This run uses the ASAP7 PDK with modified .lib files. The gates' delay, capacitance and power values were changed, so the results differ from those of the original ASAP7. The other PDK files (.lef, .gds, wire RC) are unchanged.

File: src/rtl/raga_timer_if.sv
// Control/status bundle of the irrigation timer: operator inputs in, valve drive and BCD readout out.
interface raga_timer_if;
  logic       Load;
  logic [3:0] TensIn;
  logic [3:0] UnitsIn;
  logic       Start;
  logic       Stop;
  logic       Wet;
  logic       Valve;
  logic       Done;
  logic [3:0] Tens;
  logic [3:0] Units;
  logic       Busy;

  modport slave (
    input  Load, TensIn, UnitsIn, Start, Stop, Wet,
    output Valve, Done, Tens, Units, Busy
  );

  modport master (
    output Load, TensIn, UnitsIn, Start, Stop, Wet,
    input  Valve, Done, Tens, Units, Busy
  );
endinterface

File: src/rtl/raga_timer.sv
// Irrigation countdown timer: two-digit BCD duration, DIV-cycle prescaled ticks,
// manual/wet-soil abort with resume, one-cycle Done pulse on natural completion.
module raga_timer #(
  parameter int unsigned DIV = 50000000
) (
  input  logic         Clk,
  input  logic         Rst,
  raga_timer_if.slave  bus
);

  localparam int unsigned PW = (DIV > 2) ? $clog2(DIV) : 1;

  typedef enum logic [1:0] {IDLE, RUN, FIN} state_t;

  state_t        r_state, w_next;
  logic [PW-1:0] r_presc, w_presc;
  logic [3:0]    r_tens, r_units, w_tens, w_units;
  logic          r_valve, r_busy, r_done;
  logic          w_nonzero, w_tick, w_last;

  function automatic logic [3:0] clamp9(input logic [3:0] d);
    return (d > 4'd9) ? 4'd9 : d;
  endfunction

  assign w_nonzero = (r_tens != '0) || (r_units != '0);
  assign w_tick    = (r_presc == PW'(DIV - 1));
  assign w_last    = (r_tens == '0) && (r_units <= 4'd1);

  always_comb begin
    w_next  = r_state;
    w_presc = r_presc;
    w_tens  = r_tens;
    w_units = r_units;
    case (r_state)
      IDLE: begin
        if (bus.Load) begin
          w_tens  = clamp9(bus.TensIn);
          w_units = clamp9(bus.UnitsIn);
        end else if (bus.Start && !bus.Wet && w_nonzero) begin
          w_next  = RUN;
          w_presc = '0;
        end
      end
      RUN: begin
        // abort outranks a coinciding tick, so the remaining time is left untouched
        if (bus.Stop || bus.Wet) begin
          w_next = IDLE;
        end else if (w_tick) begin
          w_presc = '0;
          if (r_units != '0) begin
            w_units = r_units - 4'd1;
          end else if (r_tens != '0) begin
            w_units = 4'd9;
            w_tens  = r_tens - 4'd1;
          end
          if (w_last) w_next = FIN;
        end else begin
          w_presc = r_presc + PW'(1);
        end
      end
      FIN:     w_next = IDLE;
      default: w_next = IDLE;
    endcase
  end

  always_ff @(posedge Clk or negedge Rst) begin
    if (!Rst) begin
      r_state <= IDLE;
      r_presc <= '0;
      r_tens  <= '0;
      r_units <= '0;
      r_valve <= 1'b0;
      r_busy  <= 1'b0;
      r_done  <= 1'b0;
    end else begin
      r_state <= w_next;
      r_presc <= w_presc;
      r_tens  <= w_tens;
      r_units <= w_units;
      // outputs registered from the next state so they track r_state without a decode glitch
      r_valve <= (w_next == RUN);
      r_busy  <= (w_next == RUN);
      r_done  <= (w_next == FIN);
    end
  end

  assign bus.Valve = r_valve;
  assign bus.Busy  = r_busy;
  assign bus.Done  = r_done;
  assign bus.Tens  = r_tens;
  assign bus.Units = r_units;

endmodule

File: src/flat_wrapper.sv
// flat-port wrapper written by rule: the top's interface ports become plain ports
module raga_timer_flat 
#(
  parameter int unsigned DIV = 50000000
)
  (Clk, Rst, bus_Load, bus_TensIn, bus_UnitsIn, bus_Start, bus_Stop, bus_Wet, bus_Valve, bus_Done, bus_Tens, bus_Units, bus_Busy);
  raga_timer_if bus_i ();
  input  logic Clk;
  input  logic Rst;
  input wire logic [$bits(bus_i.Load)-1:0] bus_Load;
  input wire logic [$bits(bus_i.TensIn)-1:0] bus_TensIn;
  input wire logic [$bits(bus_i.UnitsIn)-1:0] bus_UnitsIn;
  input wire logic [$bits(bus_i.Start)-1:0] bus_Start;
  input wire logic [$bits(bus_i.Stop)-1:0] bus_Stop;
  input wire logic [$bits(bus_i.Wet)-1:0] bus_Wet;
  output wire logic [$bits(bus_i.Valve)-1:0] bus_Valve;
  output wire logic [$bits(bus_i.Done)-1:0] bus_Done;
  output wire logic [$bits(bus_i.Tens)-1:0] bus_Tens;
  output wire logic [$bits(bus_i.Units)-1:0] bus_Units;
  output wire logic [$bits(bus_i.Busy)-1:0] bus_Busy;
  assign bus_i.Load = bus_Load;
  assign bus_i.TensIn = bus_TensIn;
  assign bus_i.UnitsIn = bus_UnitsIn;
  assign bus_i.Start = bus_Start;
  assign bus_i.Stop = bus_Stop;
  assign bus_i.Wet = bus_Wet;
  assign bus_Valve = bus_i.Valve;
  assign bus_Done = bus_i.Done;
  assign bus_Tens = bus_i.Tens;
  assign bus_Units = bus_i.Units;
  assign bus_Busy = bus_i.Busy;
  raga_timer #(.DIV(DIV)) u_core (.Clk(Clk), .Rst(Rst), .bus(bus_i));
endmodule
File: config.mk
export PLATFORM = asap7
export DESIGN_NAME = raga_timer_flat
export DESIGN_NICKNAME = d
export VERILOG_FILES = /design/src/rtl/raga_timer_if.sv /design/src/rtl/raga_timer.sv /design/src/flat_wrapper.sv
export SDC_FILE = /design/constraint.sdc
export NUM_CORES = 1
export LEC_CHECK = 0
export BUFFER_PORTS_ARGS = -buffer_cell BUFx2_ASAP7_75t_R
export CAP_MARGIN = 25
export CELL_PAD_IN_SITES_DETAIL_PLACEMENT = 1
export CELL_PAD_IN_SITES_GLOBAL_PLACEMENT = 1
export CORE_MARGIN = 1.2
export CORE_UTILIZATION = 51
export CORNER = TC
export CTS_CLUSTER_SIZE = 12
export DETAILED_ROUTE_END_ITERATION = 10
export GPL_TIMING_DRIVEN = 0
export PLACE_DENSITY_LB_ADDON = 0.1
export SYNTH_ARGS = -nofsm -noshare
export SYNTH_HDL_FRONTEND = slang
export SYNTH_SLANG_ARGS = --single-unit
export TC_NLDM_LIB_FILES = /design/modified/asap7sc7p5t_AO_RVT_TT_nldm_211120.lib /design/modified/asap7sc7p5t_INVBUF_RVT_TT_nldm_220122.lib /design/modified/asap7sc7p5t_OA_RVT_TT_nldm_211120.lib /design/modified/asap7sc7p5t_SIMPLE_RVT_TT_nldm_211120.lib /design/modified/asap7sc7p5t_SEQ_RVT_TT_nldm_220123.lib
export TNS_END_PERCENT = 50
File: constraint.sdc
# times in ps, capacitances in fF
create_clock -name Clk -period 1390 [get_ports Clk]
set_clock_uncertainty 5 [all_clocks]
set_input_delay 417 -clock Clk [delete_from_list [all_inputs] [get_ports Clk]]
set_output_delay 417 -clock Clk [all_outputs]
set_load 1 [all_outputs]
File: asap7_excerpts/config.mk
# Excerpt of asap7/config.mk
# The design's config.mk overrides what is set with ?=.
export DONT_USE_CELLS          = *x1p*_ASAP7* *xp*_ASAP7*
export DONT_USE_CELLS          += SDF* ICG*
export PLACE_DENSITY ?= 0.60
export MIN_ROUTING_LAYER       ?= M2
export MIN_CLK_ROUTING_LAYER   ?= M4
export MAX_ROUTING_LAYER       ?= M7
File: asap7_excerpts/tech.lef
# Excerpt of asap7/lef/asap7_tech_1x_201209.lef
LAYER M2
  TYPE ROUTING ;
  DIRECTION HORIZONTAL ;
  WIDTH 0.018 ;
  PITCH 0.045 0.036 ;
END M2
LAYER M3
  TYPE ROUTING ;
  DIRECTION VERTICAL ;
  PITCH 0.036 ;
  WIDTH 0.018 ;
END M3
LAYER M4
  TYPE ROUTING ;
  DIRECTION HORIZONTAL ;
  PITCH 0.048 ;
  WIDTH 0.024 ;
END M4
LAYER M5
  TYPE ROUTING ;
  DIRECTION VERTICAL ;
  PITCH 0.048 ;
  WIDTH 0.024 ;
END M5
LAYER M6
  TYPE ROUTING ;
  DIRECTION HORIZONTAL ;
  PITCH 0.064 ;
  WIDTH 0.032 ;
END M6
LAYER M7
  TYPE ROUTING ;
  DIRECTION VERTICAL ;
  PITCH 0.064 ;
  WIDTH 0.032 ;
  TYPE ROUTING ;
  DIRECTION VERTICAL ;
END M7
# Excerpt of asap7/lef/asap7sc7p5t_28_R_1x_220121a.lef
SITE asap7sc7p5t
  CLASS CORE ;
  SIZE 0.054 BY 0.270 ;
END asap7sc7p5t
File: asap7_excerpts/setRC.tcl
# Excerpt of asap7/setRC.tcl
# kohm/um and fF/um, for estimates until the routed wires are extracted.
set_layer_rc -layer M2 -resistance 4.62311E-02 -capacitance 1.84542E-01
set_layer_rc -layer M3 -resistance 3.63251E-02 -capacitance 1.53955E-01
set_layer_rc -layer M4 -resistance 2.03083E-02 -capacitance 1.89434E-01
set_layer_rc -layer M5 -resistance 1.93005E-02 -capacitance 1.71593E-01
set_layer_rc -layer M6 -resistance 1.18619E-02 -capacitance 1.76146E-01
set_layer_rc -layer M7 -resistance 1.25311E-02 -capacitance 1.47030E-01
set_wire_rc -signal -resistance 3.23151E-02 -capacitance 1.73323E-01
set_wire_rc -clock -resistance 5.13971E-02 -capacitance 1.44549E-01
File: asap7_excerpts/modified/cells.lib
/* Modified .lib (not the original ASAP7 values) */
/* Excerpt of the modified library that the flow read. It holds, for a selection of cell families,
   the type with the most total area after synthesis of the first run. It also covers part of the
   worst setup path after synthesis of the first run. Delay tables are given for some arcs of that
   path, cut to the rows and columns near its slews and loads. The other tables are samples, cut to
   their first index points. All files have the units and conditions of the first. Other cells,
   attributes and tables are omitted. */
/* /design/modified/asap7sc7p5t_AO_RVT_TT_nldm_211120.lib (modified) */
library (asap7sc7p5t_AO_RVT_TT_nldm_211120) {
  delay_model : table_lookup;
  capacitive_load_unit (1,ff);
  leakage_power_unit : "1pW";
  time_unit : "1ps";
  voltage_unit : "1V";
  nom_voltage : 0.7;
  lu_table_template (delay_template_7x7_x1) {
    variable_1 : input_net_transition;
    variable_2 : total_output_net_capacitance;
  }
  power_lut_template (power_template_7x7_x1) {
    variable_1 : input_transition_time;
    variable_2 : total_output_net_capacitance;
  }
  cell (AO21x1_ASAP7_75t_R) {
    area : 0.08748;
    leakage_power () {
      value : 112.84;
    }
    pin (Y) {
      direction : output;
      function : "(A1 * A2) + (B)";
      max_capacitance : 46.08;
      internal_power () {
        related_pin : "B";
        when : "(!A1 * !A2)";
        rise_power (power_template_7x7_x1) {
          index_1 ("5, 10, 20");
          index_2 ("0.72, 1.44");
          values ( \
            "0.0869219, 0.0904084", \
            "0.0833443, 0.0866338", \
            "0.079839, 0.0826113" \
          );
        }
      }
    }
    pin (A1) {
      direction : input;
      capacitance : 0.494862;
    }
    pin (A2) {
      direction : input;
      capacitance : 0.507318;
    }
    pin (B) {
      direction : input;
      capacitance : 0.507956;
    }
  }
  cell (AOI21x1_ASAP7_75t_R) {
    area : 0.11664;
    pin (Y) {
      direction : output;
      function : "(!A1 * !B) + (!A2 * !B)";
      max_capacitance : 23.04;
      timing () {
        related_pin : "A2";
        timing_sense : negative_unate;
        timing_type : combinational;
        cell_rise (delay_template_7x7_x1) {
          index_1 ("20, 40, 80");
          index_2 ("0.36, 0.72, 1.44");
          values ( \
            "13.5913, 15.3868, 18.715", \
            "17.085, 19.2673, 23.2781", \
            "21.8485, 24.7672, 29.7748" \
          );
        }
      }
    }
    pin (A1) {
      direction : input;
      capacitance : 0.990143;
    }
    pin (A2) {
      direction : input;
      capacitance : 0.857327;
    }
    pin (B) {
      direction : input;
      capacitance : 1.00959;
    }
  }
}
/* /design/modified/asap7sc7p5t_INVBUF_RVT_TT_nldm_220122.lib (modified) */
library (asap7sc7p5t_INVBUF_RVT_TT_nldm_211120) {
  lu_table_template (delay_template_7x7_x1) {
    variable_1 : input_net_transition;
    variable_2 : total_output_net_capacitance;
  }
  cell (BUFx2_ASAP7_75t_R) {
    area : 0.0729;
    leakage_power () {
      value : 130.969;
    }
    pin (Y) {
      direction : output;
      function : "A";
      max_capacitance : 92.16;
      timing () {
        related_pin : "A";
        timing_sense : positive_unate;
        timing_type : combinational;
        cell_fall (delay_template_7x7_x1) {
          index_1 ("20, 40");
          index_2 ("1.44, 2.88, 5.76, 11.52");
          values ( \
            "22.8809, 25.7463, 30.7349, 40.1244", \
            "29.0604, 32.0847, 37.1575, 46.4865" \
          );
        }
      }
    }
    pin (A) {
      direction : input;
      capacitance : 0.630449;
    }
  }
  cell (INVx1_ASAP7_75t_R) {
    area : 0.04374;
    leakage_power () {
      value : 66.5064;
    }
    pin (Y) {
      direction : output;
      function : "!A";
      max_capacitance : 46.08;
      timing () {
        related_pin : "A";
        timing_sense : negative_unate;
        timing_type : combinational;
        cell_fall (delay_template_7x7_x1) {
          index_1 ("5, 10, 20");
          index_2 ("0.72, 1.44");
          values ( \
            "9.00777, 12.5943", \
            "11.5695, 15.2394", \
            "15.1592, 20.0615" \
          );
        }
      }
    }
    pin (A) {
      direction : input;
      capacitance : 0.632327;
    }
  }
}
/* /design/modified/asap7sc7p5t_OA_RVT_TT_nldm_211120.lib (modified) */
library (asap7sc7p5t_OA_RVT_TT_nldm_211120) {
  lu_table_template (delay_template_7x7_x1) {
    variable_1 : input_net_transition;
    variable_2 : total_output_net_capacitance;
  }
  power_lut_template (power_template_7x7_x1) {
    variable_1 : input_transition_time;
    variable_2 : total_output_net_capacitance;
  }
  cell (OA21x2_ASAP7_75t_R) {
    area : 0.10206;
    leakage_power () {
      value : 183.157;
    }
    pin (Y) {
      direction : output;
      function : "(A1 * B) + (A2 * B)";
      max_capacitance : 92.16;
      timing () {
        related_pin : "A1";
        timing_sense : positive_unate;
        timing_type : combinational;
        cell_rise (delay_template_7x7_x1) {
          index_1 ("5, 10");
          index_2 ("1.44, 2.88");
          values ( \
            "24.1901, 28.4196", \
            "25.9343, 30.1609" \
          );
        }
      }
      internal_power () {
        related_pin : "B";
        when : "(!A1 * A2)";
        rise_power (power_template_7x7_x1) {
          index_1 ("5, 10");
          index_2 ("1.44, 2.88");
          values ( \
            "0.18193, 0.190722", \
            "0.178051, 0.186578" \
          );
        }
      }
    }
    pin (A1) {
      direction : input;
      capacitance : 0.560231;
    }
    pin (A2) {
      direction : input;
      capacitance : 0.59074;
    }
    pin (B) {
      direction : input;
      capacitance : 0.578381;
    }
  }
}
/* /design/modified/asap7sc7p5t_SIMPLE_RVT_TT_nldm_211120.lib (modified) */
library (asap7sc7p5t_SIMPLE_RVT_TT_nldm_211120) {
  lu_table_template (delay_template_7x7_x1) {
    variable_1 : input_net_transition;
    variable_2 : total_output_net_capacitance;
  }
  cell (AND2x2_ASAP7_75t_R) {
    area : 0.08748;
    leakage_power () {
      value : 131.812;
    }
    pin (Y) {
      direction : output;
      function : "(A * B)";
      max_capacitance : 92.16;
      timing () {
        related_pin : "B";
        timing_sense : positive_unate;
        timing_type : combinational;
        cell_fall (delay_template_7x7_x1) {
          index_1 ("40, 80, 160");
          index_2 ("1.44, 2.88, 5.76");
          values ( \
            "43.7823, 48.3244, 55.8408", \
            "56.7029, 61.5418, 69.4921", \
            "74.8405, 80.2506, 88.7852" \
          );
        }
      }
    }
    pin (A) {
      direction : input;
      capacitance : 0.507492;
    }
    pin (B) {
      direction : input;
      capacitance : 0.552638;
    }
  }
  cell (NAND2x1_ASAP7_75t_R) {
    area : 0.08748;
    leakage_power () {
      value : 105.833;
    }
    pin (Y) {
      direction : output;
      function : "(!A) + (!B)";
      max_capacitance : 46.08;
      timing () {
        related_pin : "A";
        timing_sense : negative_unate;
        timing_type : combinational;
        cell_rise (delay_template_7x7_x1) {
          index_1 ("5, 10, 20");
          index_2 ("0.72, 1.44, 2.88");
          values ( \
            "10.896, 14.0084, 20.0789", \
            "12.6971, 15.9117, 21.962", \
            "16.5382, 19.6922, 25.8175" \
          );
        }
      }
    }
    pin (A) {
      direction : input;
      capacitance : 0.802048;
    }
    pin (B) {
      direction : input;
      capacitance : 0.802168;
    }
  }
  cell (NOR2x1_ASAP7_75t_R) {
    area : 0.08748;
    leakage_power () {
      value : 100.117;
    }
    pin (Y) {
      direction : output;
      function : "(!A * !B)";
      max_capacitance : 46.08;
      timing () {
        related_pin : "A";
        timing_sense : negative_unate;
        timing_type : combinational;
        cell_rise (delay_template_7x7_x1) {
          index_1 ("5, 10, 20");
          index_2 ("0.72, 1.44");
          values ( \
            "13.8642, 18.0554", \
            "16.1104, 20.3346", \
            "19.6766, 24.377" \
          );
        }
      }
    }
    pin (A) {
      direction : input;
      capacitance : 0.931265;
    }
    pin (B) {
      direction : input;
      capacitance : 0.945977;
    }
  }
  cell (OR3x1_ASAP7_75t_R) {
    area : 0.08748;
    leakage_power () {
      value : 107.677;
    }
    pin (Y) {
      direction : output;
      function : "(A) + (B) + (C)";
      max_capacitance : 46.08;
      timing () {
        related_pin : "C";
        timing_sense : positive_unate;
        timing_type : combinational;
        cell_fall (delay_template_7x7_x1) {
          index_1 ("20, 40");
          index_2 ("2.88, 5.76");
          values ( \
            "62.647, 78.5029", \
            "68.4441, 84.2552" \
          );
        }
      }
    }
    pin (A) {
      direction : input;
      capacitance : 0.644745;
    }
    pin (B) {
      direction : input;
      capacitance : 0.602838;
    }
    pin (C) {
      direction : input;
      capacitance : 0.603149;
    }
  }
  cell (OR4x1_ASAP7_75t_R) {
    area : 0.10206;
    pin (Y) {
      direction : output;
      function : "(A) + (B) + (C) + (D)";
      max_capacitance : 46.08;
      timing () {
        related_pin : "C";
        timing_sense : positive_unate;
        timing_type : combinational;
        cell_fall (delay_template_7x7_x1) {
          index_1 ("5, 10");
          index_2 ("0.72, 1.44, 2.88");
          values ( \
            "55.3986, 61.657, 71.8458", \
            "57.014, 63.2829, 73.4574" \
          );
        }
      }
    }
    pin (A) {
      direction : input;
      capacitance : 0.649831;
    }
    pin (B) {
      direction : input;
      capacitance : 0.601522;
    }
    pin (C) {
      direction : input;
      capacitance : 0.597077;
    }
    pin (D) {
      direction : input;
      capacitance : 0.618283;
    }
  }
  cell (TIEHIx1_ASAP7_75t_R) {
    area : 0.04374;
    leakage_power () {
      value : 1.02589;
    }
    pin (H) {
      direction : output;
      function : "1";
    }
  }
  cell (XNOR2x2_ASAP7_75t_R) {
    area : 0.16038;
    leakage_power () {
      value : 151.384;
    }
    pin (Y) {
      direction : output;
      function : "(A * B) + (!A * !B)";
      max_capacitance : 92.16;
      timing () {
        related_pin : "A";
        timing_sense : positive_unate;
        timing_type : combinational;
        when : "B";
        cell_rise (delay_template_7x7_x1) {
          index_1 ("5, 10");
          index_2 ("1.44, 2.88");
          values ( \
            "26.1426, 30.5545", \
            "27.521, 31.9323" \
          );
        }
      }
    }
    pin (A) {
      direction : input;
      capacitance : 1.04074;
    }
    pin (B) {
      direction : input;
      capacitance : 1.00617;
    }
  }
}
/* /design/modified/asap7sc7p5t_SEQ_RVT_TT_nldm_220123.lib (modified) */
library (asap7sc7p5t_SEQ_RVT_TT_nldm_220123) {
  lu_table_template (delay_template_7x7) {
    variable_1 : input_net_transition;
    variable_2 : total_output_net_capacitance;
  }
  power_lut_template (passive_power_template_7x1) {
    variable_1 : input_transition_time;
  }
  cell (DFFASRHQNx1_ASAP7_75t_R) {
    area : 0.37908;
    leakage_power () {
      value : 337.609;
    }
    pin (QN) {
      direction : output;
      function : "IQN";
      max_capacitance : 46.08;
      timing () {
        related_pin : "CLK";
        timing_sense : non_unate;
        timing_type : rising_edge;
        cell_rise (delay_template_7x7) {
          index_1 ("5, 10, 20");
          index_2 ("0.72, 1.44, 2.88");
          values ( \
            "44.6188, 49.1312, 56.5514", \
            "46.1193, 50.6302, 58.0554", \
            "49.0385, 53.5644, 60.9817" \
          );
        }
      }
    }
    pin (CLK) {
      direction : input;
      capacitance : 0.499931;
      internal_power () {
        when : "(!D * !RESETN * !SETN * !QN)";
        rise_power (passive_power_template_7x1) {
          index_1 ("5, 10, 20");
          values ( \
            "0.18691, 0.184876, 0.18146" \
          );
        }
      }
    }
    pin (D) {
      direction : input;
      capacitance : 0.606613;
    }
    pin (RESETN) {
      direction : input;
      capacitance : 0.798973;
    }
    pin (SETN) {
      direction : input;
      capacitance : 1.16581;
    }
    ff (IQN,IQNN) {
      clear : "!SETN";
      clocked_on : "CLK";
      next_state : "!D";
      preset : "!RESETN";
    }
  }
}
Results with the modified .lib:
Use of the excerpt's cells after synthesis of the first run
{ "synth_cell_usage": {"columns": ["lib_cell", "count", "area_um2"], "rows": [
  ["DFFASRHQNx1", 36, 13.647],
  ["OA21x2", 22, 2.245],
  ["AO21x1", 20, 1.750],
  ["OR3x1", 19, 1.662],
  ["OR4x1", 14, 1.429],
  ["AOI21x1", 11, 1.283],
  ["INVx1", 22, 0.962],
  ["NAND2x1", 11, 0.962],
  ["AND2x2", 9, 0.787],
  ["NOR2x1", 7, 0.612],
  ["BUFx2", 7, 0.510],
  ["XNOR2x2", 1, 0.160],
  ["TIEHIx1", 1, 0.044],
  ["other types (17)", 60, 7.130],
  ["all cells", 240, 33.184]
]} }

Worst setup path after synthesis of the first run, arc by arc
OpenSTA, ideal clock, no wires.
{ "synth_launch": {"path_type": "input -> register", "input_arrival_ps": 417.0} }
{ "synth_path_arcs": {"columns": ["lib_cell", "pins", "edge_in_out", "input_slew_ps", "load_cap_fF", "cell_delay_ps", "t_out_ps"], "rows": [
  ["INVx1", "A to Y", "rise to fall", 0.0, 0.60, 5.8, 422.8],
  ["OR4x1", "C to Y", "fall to fall", 7.5, 0.60, 55.2, 478.0],
  ["OR3x1", "C to Y", "fall to fall", 21.1, 3.58, 66.8, 544.8],
  ["AND2x2", "B to Y", "fall to fall", 47.3, 3.06, 51.2, 596.1],
  ["BUFx2", "A to Y", "fall to fall", 23.0, 5.21, 30.7, 626.8],
  ["OR3x1", "A to Y", "fall to fall", 21.2, 0.86, 47.2, 674.0],
  ["AOI21x1", "A2 to Y", "fall to rise", 20.7, 0.61, 14.9, 689.0]
]} }
{ "synth_capture": {"arrival_time_ps": 689.0, "t_required_ps": 1360.9, "path_slack_ps": 671.9} }

Results with the modified .lib:
==> results of run 1 <==
## how the worst max path moves through the flow
| stage | startpoint | end | slack [ps] |
|---|---|---|---|
| 3_5_place_dp | bus_Start | u_core.r_presc[12] | 625 |
| 3_3_place_gp | bus_Start | u_core.r_presc[12] | 628 |
| 5_1_grt | bus_Start | u_core.r_presc[12] | 678 |
| 6_report | bus_Start | u_core.r_presc[12] | 682 |
| 2_1_floorplan | bus_Start | u_core.r_presc[12] | 672 |
| 4_1_cts | bus_Start | u_core.r_presc[12] | 683 |
## layer usage
| layer | part of all wire (%) | GRT usage [%] | routed length (um) | vias up |
|---|---|---|---|---|
| M7 | 0 | 0 | 0 | - |
| M6 | 0 | 0 | 0 | 0 |
| M5 | 3.2 | 2.46 | 23 | 0 |
| M4 | 8.0 | 2.05 | 57 | 28 |
| M3 | 49 | 16.1 | 346 | 145 |
| M2 | 40 | 19.4 | 284 | 1470 |
| M1 | - | - | - | 967 |
## area by class of cell
class	count	area share (%)
plain buffers	8	1.69
clock buffers	8	1.76
inverters	22	2.48
multi-input cells	173	46.0
flip-flops and latches	36	35.1
well taps	58	4.35
tie cells	36	4.05
repair buffers	24	4.50
## power by group through the flow
stage          Combinational (W)  Sequential (W)   Clock, W
2_1_floorplan          0.0000176       0.0000271          0
3_3_place_gp           0.0000213       0.0000281          0
3_5_place_dp           0.0000217       0.0000282          0
4_1_cts                0.0000217       0.0000277  0.0000169
5_1_grt                0.0000230       0.0000283  0.0000178
6_report               0.0000218       0.0000278  0.0000169
## through the flow
stage / hold WS [ps] / power, W / utilization, % / cells
global route: 51.2 / 0.0000691 / 62.1 / 365
floorplan: 48.1 / 0.0000447 / - / 275
detailed placement: 51.5 / 0.0000499 / 61.0 / 357
CTS: 50.2 / 0.0000664 / 62.1 / 365
global placement: 51.3 / 0.0000495 / 61.0 / 357
finish: 49.7 / 0.0000664 / 62.1 / 365
## cells by family after synthesis
group,Yosys count,share of synthesized area (%)
AOI/OAI and AO/OA,82,27.3
xor gates and xnor gates,2,0.967
and+or+nand+nor,89,25.6
other,1,0.132
DFF,36,41.1
buffers and inverters,30,4.88
## flip-flops by register name, indices dropped and copies added (netlist names)
signal / cells
u_core.bus.Done: 1
u_core.r_presc: 26
u_core.bus.Units: 4
u_core.r_state: 1
u_core.bus.Tens: 4
## cell usage after synthesis
master | instances | area share (%)
AND2x2 | 9 | 2.4
AND2x4 | 1 | 0.44
AND3x1 | 8 | 2.1
AND4x1 | 4 | 1.2
AND5x1 | 2 | 0.70
AO21x1 | 20 | 5.3
AO221x1 | 1 | 0.44
AO22x1 | 2 | 0.79
AOI211x1 | 3 | 1.6
AOI21x1 | 11 | 3.9
BUFx2 | 7 | 1.5
BUFx6f | 1 | 0.44
DFFASRHQNx1 | 36 | 41
INVx1 | 22 | 2.9
NAND2x1 | 11 | 2.9
NOR2x1 | 7 | 1.8
NOR3x1 | 2 | 0.97
OA211x2 | 1 | 0.35
OA21x2 | 22 | 6.8
OAI21x1 | 16 | 5.6
OAI22x1 | 6 | 2.6
OR2x2 | 5 | 1.3
OR3x1 | 19 | 5.0
OR3x2 | 2 | 0.62
OR4x1 | 14 | 4.3
OR4x2 | 1 | 0.35
OR5x1 | 4 | 1.4
TIEHIx1 | 1 | 0.13
XNOR2x2 | 1 | 0.48
XOR2x2 | 1 | 0.48
## worst reg2reg max path: cells and delay by family (launching register included)
family             cells  stage delay [ps]
and+or+nand+nor        4              373
DFF                    1               78
AOI/OAI and AO/OA      2               50
==> results.py, run 1 <==
metrics = {
    "status": {
        "outcome": "complete, no violations",
    },
    "min_path": {
        "holdPathEnd": "u_core.r_presc[12]",
        "hold_path_startpoint": "u_core.r_presc[12]",
        "hold_depth": 1,
        "hold_class": "register to register",
    },
    "global_route": {
        "grt_pass1_vias": 2391,
        "grt_pass1_wl_mm": 1.16,
        "grt_max_degree": 37,
        "grt_usage_pct": 8.19,
        "overflow": 0,
    },
    "timing": {
        "layout_min_cycle_time_ps": 708,
        "setup_slack_ps": 682,
        "final_max_slew_viol_count": 0,
        "hold_violations": 0,
        "slew_headroom_pct": 49.3,
        "finalSetupViolations": 0,
        "tightestPinTransition_ps": 162,
        "fmax_ghz": 1.41,
        "setup-tns-final_ps": 0,
        "rsz0062_at_grt": "no",
        "fin_crit_sh_pct": 50.9,
    },
    "final_layout": {
        "diodes": 0,
        "fill_cells": 480,
        "final_cell_mix": "38 x BUFx2, 36 x DFFASRHQNx1, 36 x TIEHIx1",
        "seq_area_sq_um": 13.6,
        "layout_commonest_cell": "BUFx2",
        "drive_above_1_share_pct": 27.0,
        "syn2layout_area_growth_pct": 17.0,
        "final_net_count": 320,
        "multi_input_area_sq_um": 17.9,
        "finalInstanceArea_sq_um": 38.8,
    },
    "critical_path": {
        "path_delay_family": "simple AND/OR/NAND/NOR gates",
        "cp-start-kind": "primary input",
        "critPathKind": "primary input to register",
        "reg2reg_to": "u_core.r_presc[23]",
        "r2r_slack_ps": 871,
        "reg2reg_from": "u_core.r_presc[1]",
        "cp.depth": 8,
        "end_kind": "register",
        "arrival_ps": 736,
        "slowest_stage": "OR3x1",
        "cp_num_buf_inv": 3,
        "cp_cell_sequence": "BUFx2 > INVx1 > OR4x1 > OR3x1 > AND2x2 > BUFx2 > OR3x1 > AOI21x1",
        "max_stage_delay_ps": 73,
        "reg2regPathDepth": 6,
        "crit_required_ps": 1419,
        "path_max_fanout": 10,
    },
    "floorplan": {
        "die_area_sq_um": 110,
        "initial_core_util_pct": 53.0,
        "coreArea_sq_um": 62.6,
        "die_w_um": 10.5,
        "ioPinCount": 25,
        "die_h_um": 10.5,
        "num_rows": 29,
    },
    "cts": {
        "cts_buffer_depth": 2,
        "post_cts_resized": 0,
        "tritoncts": "done",
        "cts_buffers": 5,
        "cts_setup_buffers": 0,
        "cts_hold_buf": 0,
        "clk_latency_ps": 54,
        "htree_levels": 2,
        "root_buffer": "BUFx2",
        "clkTransAtPathRegs_ps": 32,
        "cts_sinks": 36,
    },
    "pwr": {
        "p_int_w": 0.0000367,
        "combPwrFrac_pct": 32.8,
        "peakVddDrop_v": 0.000350,
        "p_sw_share_pct": 44.7,
        "switching_power_w": 0.0000297,
        "power_frac_seq_pct": 41.8,
        "p_per_area_mw_per_mm2": 1710,
        "p_clk_share_pct": 25.4,
        "p_leak_nw": 26.7,
    },
    "synth": {
        "synth_area_sq_um": 33.2,
        "seq_area_frac_synth_pct": 41.1,
        "syn_area_per_cell_sq_um": 0.138,
        "ys_types": 30,
        "syn_inst": 240,
        "ys_seq_elements": 36,
        "synth-warning-count": 1,
    },
    "route": {
        "drtIter0Drc": 56,
        "drt_pass1_iterations": 4,
        "avgViaCountPerCell": 7.15,
        "wl_um": 712,
        "drc_errors": 0,
        "ant_nets": 0,
        "route.detailed.wl_per_inst_um": 1.95,
        "via_count": 2610,
    },
    "placed_design": {
        "dp_hpwl_um": 528,
        "place_area_sq_um": 38.2,
        "port_buffers": 24,
        "dp_slack_ps": 625,
        "place_congestion": 0.578,
    },
    "job": {
        "max-cap-violations": 0,
    },
}
Note: power is estimated with default switching activity, not from simulation.
==> inputs of run 2 (changes only) <==
--- a/config.mk
+++ b/config.mk
@@ -10,7 +10,7 @@
 export CELL_PAD_IN_SITES_DETAIL_PLACEMENT = 1
 export CELL_PAD_IN_SITES_GLOBAL_PLACEMENT = 1
 export CORE_MARGIN = 1.2
-export CORE_UTILIZATION = 51
+export CORE_UTILIZATION = 48
 export CORNER = TC
 export CTS_CLUSTER_SIZE = 12
 export DETAILED_ROUTE_END_ITERATION = 10
==> constraint.sdc (replaced) <==
# times in ps, capacitances in fF
create_clock -name Clk -period 710 [get_ports Clk]
set_clock_uncertainty 5 [all_clocks]
set_input_delay 213 -clock Clk [delete_from_list [all_inputs] [get_ports Clk]]
set_output_delay 213 -clock Clk [all_outputs]
set_load 1 [all_outputs]
Results with the modified .lib:
==> run 2 against run 1 <==
  * First-iteration DRC count grew 27%
  * Clock power grew 96%
  * Global-route usage down 0.16 points
  * Total power rose by 97%
  * Final cell count up 0.55%
  * Combinational power rose by 96%
  * Sequential power increased by 97%
  * Die area up 4.8%
  * Hold slack worse by 0.48 ps
  * Core utilization is 3.9 points lower
  * Non-clock buffer count did not move
  * Register-to-register slack worse by 680 ps
  * Critical path type is now register to register
  * Largest cell class unchanged
  * Largest power group unchanged
==> results.py, run 2 (synthesis gave the netlist of run 1 again) <==
metrics = {
    "status": {
        "outcome": "complete, no violations",
    },
    "critical_path": {
        "cp-start-kind": "register",
        "critPathKind": "register to register",
        "arrival_ps": 551,
        "path_max_fanout": 8,
        "crit_required_ps": 743,
        "end_kind": "register",
    },
    "final_layout": {
        "fill_cells": 516,
        "seq_area_sq_um": 13.6,
        "largest_register": "u_core.r_presc",
        "multi_input_area_sq_um": 17.9,
        "drive_above_1_share_pct": 27.0,
        "diodes": 0,
        "final_cell_mix": "38 x BUFx2, 36 x DFFASRHQNx1, 36 x TIEHIx1",
        "layout_commonest_cell": "BUFx2",
        "final_net_count": 320,
        "syn2layout_area_growth_pct": 17.2,
        "largest_register_ffs": 26,
    },
    "cts": {
        "cts_hold_buf": 0,
        "tritoncts": "done",
        "post_cts_resized": 0,
        "clkTransAtPathRegs_ps": 34,
        "root_buffer": "BUFx2",
        "clk_latency_ps": 53,
        "cts_sinks": 36,
        "htree_levels": 2,
        "cts_buffers": 5,
        "cts_setup_buffers": 0,
        "cts_buffer_depth": 2,
    },
    "pwr": {
        "peakVddDrop_v": 0.000846,
        "p_per_area_mw_per_mm2": 3350,
        "p_leak_nw": 26.7,
    },
    "route": {
        "route.detailed.wl_per_inst_um": 1.97,
        "via_count": 2611,
        "drc_errors": 0,
        "ant_nets": 0,
        "avgViaCountPerCell": 7.11,
        "wl_um": 722,
        "drt_pass1_iterations": 3,
        "drtIter0Drc": 71,
    },
    "placed_design": {
        "place_congestion": 0.565,
        "port_buffers": 24,
        "dp_hpwl_um": 531,
        "dp_slack_ps": 149,
    },
    "floorplan": {
        "initial_core_util_pct": 49.6,
        "num_rows": 30,
        "die_w_um": 10.7,
        "die_area_sq_um": 115,
        "coreArea_sq_um": 66.9,
        "die_h_um": 10.7,
        "ioPinCount": 25,
    },
    "global_route": {
        "grt_pass1_wl_mm": 1.17,
        "grt_pass1_vias": 2494,
        "grt_max_degree": 37,
        "overflow": 0,
        "grt_usage_pct": 8.03,
    },
    "timing": {
        "tightestPinTransition_ps": 164,
        "final_max_slew_viol_count": 0,
        "finalSetupViolations": 0,
        "hold_violations": 0,
        "layout_min_cycle_time_ps": 518,
        "setup_slack_ps": 192,
        "rsz0062_at_grt": "no",
        "fin_crit_sh_pct": 72.9,
        "slew_headroom_pct": 48.6,
        "timing.hold.ws_ps": 49.3,
        "setup-tns-final_ps": 0,
        "fmax_ghz": 1.93,
    },
    "job": {
        "max-cap-violations": 0,
    },
    "min_path": {
        "hold_class": "register to register",
    },
}
## run 2: cell counts in the layout (fill, tap and decap cells not counted)
Identical to the previous run, type by type.
## run 2: worst max-delay path, stage by stage, from the launching register on
cell and delay (ps):
DFFASRHQNx1 79, OR4x1 87, OR4x2 102, OR4x1 87
OR5x1 91, OAI21x1 21, OA21x2 29
## run 2: power by group
part	total, W	internal, W	switching [W]
clock	0.0000331	0.0000120	0.0000211
combinational	0.0000427	0.0000211	0.0000216
sequential	0.0000547	0.0000388	0.0000159
## run 2: area by class of cell
class | instances | share of cell area, %
buffer | 8 | 1.69
clock buffer | 8 | 1.76
inverter | 22 | 2.47
multi-input combinational | 173 | 46.0
sequential | 36 | 35.1
tap | 60 | 4.50
tie | 36 | 4.05
timing repair buffer | 24 | 4.50
## run 2: final timing paths
path,startpoint,to,slack (ps),cells after the start
min reg2reg,u_core.r_presc[12],u_core.r_presc[12],49,1
max reg2reg,u_core.r_presc[1],u_core.r_presc[23],192,6
max in group asynchronous,Rst,u_core.bus.Units[2],481,1
min in group asynchronous,Rst,u_core.r_presc[14],187,1
min,u_core.r_presc[12],u_core.r_presc[12],49,1
max,u_core.r_presc[1],u_core.r_presc[23],192,6
## run 2: stage by stage
step	area, sq um	total power [W]	cells	util (%)
6_report	38.9	0.000130	367	58.1
5_1_grt	38.9	0.000136	367	58.1
4_1_cts	38.9	0.000130	367	58.1
3_5_place_dp	38.2	0.0000979	359	57.1
3_3_place_gp	38.2	0.0000970	359	57.1
2_1_floorplan	34.7	0.0000876	275	-
## run 2: routing by layer
metal  vias up  share of wire, %  wire length, um  global-route usage (%)
M1         967                 -                -                       -
M3         113                50              363                    16.3
M5           0               2.5               18                    2.08
M4          21               6.4               46                    2.33
M6           0                 0                0                       0
M7           -                 0                0                       0
M2        1510                41              294                    18.3
==> inputs of run 3 (changes only) <==
==> constraint.sdc (replaced) <==
# times in ps, capacitances in fF
create_clock -name Clk -period 480 [get_ports Clk]
set_clock_uncertainty 5 [all_clocks]
set_input_delay 144 -clock Clk [delete_from_list [all_inputs] [get_ports Clk]]
set_output_delay 144 -clock Clk [all_outputs]
set_load 1 [all_outputs]
Results with the modified .lib:
==> run 3 against run 2 <==
  * The run now ends with negative setup slack unresolved
  * Hold slack gained 0.18 ps
  * Largest power group unchanged
  * First-iteration DRC count increased by 55%
  * Final cell count increased by 2.5%
  * Critical endpoint is now u_core.bus.Tens[0]
  * Critical path type unchanged
==> results.py, run 3 (synthesis gave the netlist of run 1 again) <==
metrics = {
    "pwr": {
        "p_leak_nw": 28.4,
        "p_sw_share_pct": 44.6,
        "p_per_area_mw_per_mm2": 4970,
        "power_frac_seq_pct": 40.0,
        "p_int_w": 0.000110,
        "peakVddDrop_v": 0.00124,
        "combPwrFrac_pct": 35.3,
        "p_clk_share_pct": 24.6,
        "switching_power_w": 0.0000886,
    },
    "critical_path": {
        "cp_cell_sequence": "OR5x1 > OR5x1 > OR3x2 > OR4x1 > OA21x2 > OAI22x1",
        "cp-start-kind": "register",
        "reg2regPathDepth": 6,
        "arrival_ps": 514,
        "path_max_fanout": 7,
        "max_stage_delay_ps": 91,
        "cp_num_buf_inv": 0,
        "reg2reg_to": "u_core.bus.Tens[0]",
        "crit_required_ps": 508,
        "reg2reg_from": "u_core.r_presc[1]",
        "path_delay_family": "simple AND/OR/NAND/NOR gates",
        "end_kind": "register",
        "slowest_stage": "OR5x1",
        "cp_common_cell": "OR5x1",
        "r2r_slack_ps": -6,
        "critPathKind": "register to register",
    },
    "placed_design": {
        "dp_slack_ps": -28.4,
        "place_congestion": 0.565,
        "dp_hpwl_um": 531,
        "port_buffers": 24,
    },
    "final_layout": {
        "layout_commonest_cell": "BUFx2",
        "largest_register": "u_core.r_presc",
        "final_net_count": 329,
        "final_cell_mix": "38 x BUFx2, 36 x DFFASRHQNx1, 36 x TIEHIx1",
        "largest_register_ffs": 26,
        "diodes": 0,
        "drive_above_1_share_pct": 30.1,
        "syn2layout_area_growth_pct": 20.3,
    },
    "route": {
        "avgViaCountPerCell": 7.12,
        "drt_pass1_iterations": 4,
        "wl_m4_um": 63,
        "top_layer_used": "M5",
        "via_count": 2678,
        "wl_m3_um": 375,
        "wl_um": 743,
        "drc_errors": 0,
        "route.detailed.wl_per_inst_um": 1.98,
        "ant_nets": 0,
        "drtIter0Drc": 110,
        "wl_m2_um": 286,
    },
    "timing": {
        "tightestPinTransition_ps": 169,
        "hold_violations": 0,
        "final_max_slew_viol_count": 0,
        "finalSetupViolations": 1,
        "rsz0062_at_grt": "yes",
        "fin_crit_sh_pct": 101,
        "slew_headroom_pct": 47.2,
        "setup-tns-final_ps": -6.32,
        "fmax_ghz": 2.06,
        "layout_min_cycle_time_ps": 486,
        "setup_slack_ps": -6.32,
    },
    "floorplan": {
        "coreArea_sq_um": 66.9,
        "die_area_sq_um": 115,
        "ioPinCount": 25,
        "num_rows": 30,
        "initial_core_util_pct": 49.6,
        "die_w_um": 10.7,
        "die_h_um": 10.7,
    },
    "cts": {
        "cts_buffer_depth": 2,
        "clk_latency_ps": 53,
        "cts_hold_buf": 0,
        "tritoncts": "done",
        "cts_sinks": 36,
        "cts_buffers": 5,
        "htree_levels": 2,
        "clkTransAtPathRegs_ps": 35,
        "root_buffer": "BUFx2",
    },
    "global_route": {
        "grt_pass1_vias": 2516,
        "grt_pass1_wl_mm": 1.19,
        "grt_max_degree": 37,
        "overflow": 0,
        "grt_usage_pct": 8.18,
    },
    "job": {
        "max-cap-violations": 0,
    },
    "status": {
        "violations": "negative setup slack",
        "outcome": "finished with violations",
    },
    "min_path": {
        "hold_path_startpoint": "u_core.r_presc[18]",
        "holdPathEnd": "u_core.r_presc[18]",
        "hold_depth": 1,
        "hold_class": "register to register",
    },
}
-- run 3: cell count changes in the layout (fill, tap and decap cells not counted), sizes merged --
| cell | delta |
|---|---|
| BUF | +9 |
-- run 3: what timing repair did --
item | in CTS | in global routing
setup buffers | 5 | 4
pin swaps | 9 | 10
cloned | 0 | 0
endpoints found under the setup margin | 13 | 10
resized for setup | 1 | 2
-- run 3: worst max path at each step --
| stage | start | to | slack [ps] | cells past startpoint |
|---|---|---|---|---|
| after CTS | u_core.r_presc[0] | u_core.bus.Tens[0] | -2 | 7 |
| after detailed placement | u_core.r_presc[1] | u_core.r_presc[23] | -28 | 6 |
| after global placement | u_core.r_presc[1] | u_core.r_presc[23] | -25 | 6 |
| after global routing | u_core.r_presc[1] | u_core.bus.Tens[0] | -12 | 6 |
| final | u_core.r_presc[1] | u_core.bus.Tens[0] | -6 | 6 |
| after floorplan | u_core.r_presc[1] | u_core.r_presc[23] | 0.4 | 6 |
-- run 3: per-layer routing --
layer	vias to the layer above	track usage (%)
M1	985	-
M2	1528	19.0
M3	144	16.4
M4	21	2.33
M5	0	2.08
M6	0	0
M7	-	0
-- run 3: cell type report --
type | count | area [sq um]
fillers | 517 | 27.0
multi-input cells | 173 | 18.1
flip-flops and latches | 36 | 13.6
repair buffers | 33 | 2.54
well taps | 60 | 1.75
tie cells | 36 | 1.57
inverters | 22 | 0.962
clock buffers | 8 | 0.685
plain buffers | 8 | 0.656
-- run 3: power by group through the flow --
stage | logic [W] | clock network [W] | registers [W]
after global routing | 0.0000737 | 0.0000530 | 0.0000807
after global placement | 0.0000618 | 0 | 0.0000816
after floorplan | 0.0000509 | 0 | 0.0000786
after detailed placement | 0.0000629 | 0 | 0.0000818
after CTS | 0.0000663 | 0.0000495 | 0.0000797
final | 0.0000702 | 0.0000489 | 0.0000795
-- run 3: per-stage QoR --
step / hold slack (ps) / util, % / total power [W] / cells / instance area [sq um]
after floorplan: 48.1 / - / 0.000130 / 275 / 34.7
after global placement: 49.9 / 57.1 / 0.000143 / 359 / 38.2
after detailed placement: 50.7 / 57.1 / 0.000145 / 359 / 38.2
after CTS: 49.5 / 58.9 / 0.000195 / 372 / 39.4
after global routing: 51.0 / 59.7 / 0.000207 / 376 / 39.9
final: 49.4 / 59.7 / 0.000199 / 376 / 39.9
-- run 3: worst register-to-register path, stage by stage (launching register included) --
cell and delay, ps:
DFFASRHQNx1 70, OR5x1 91, OR5x1 91, OR3x2 85
OR4x1 75, OA21x2 35, OAI22x1 14
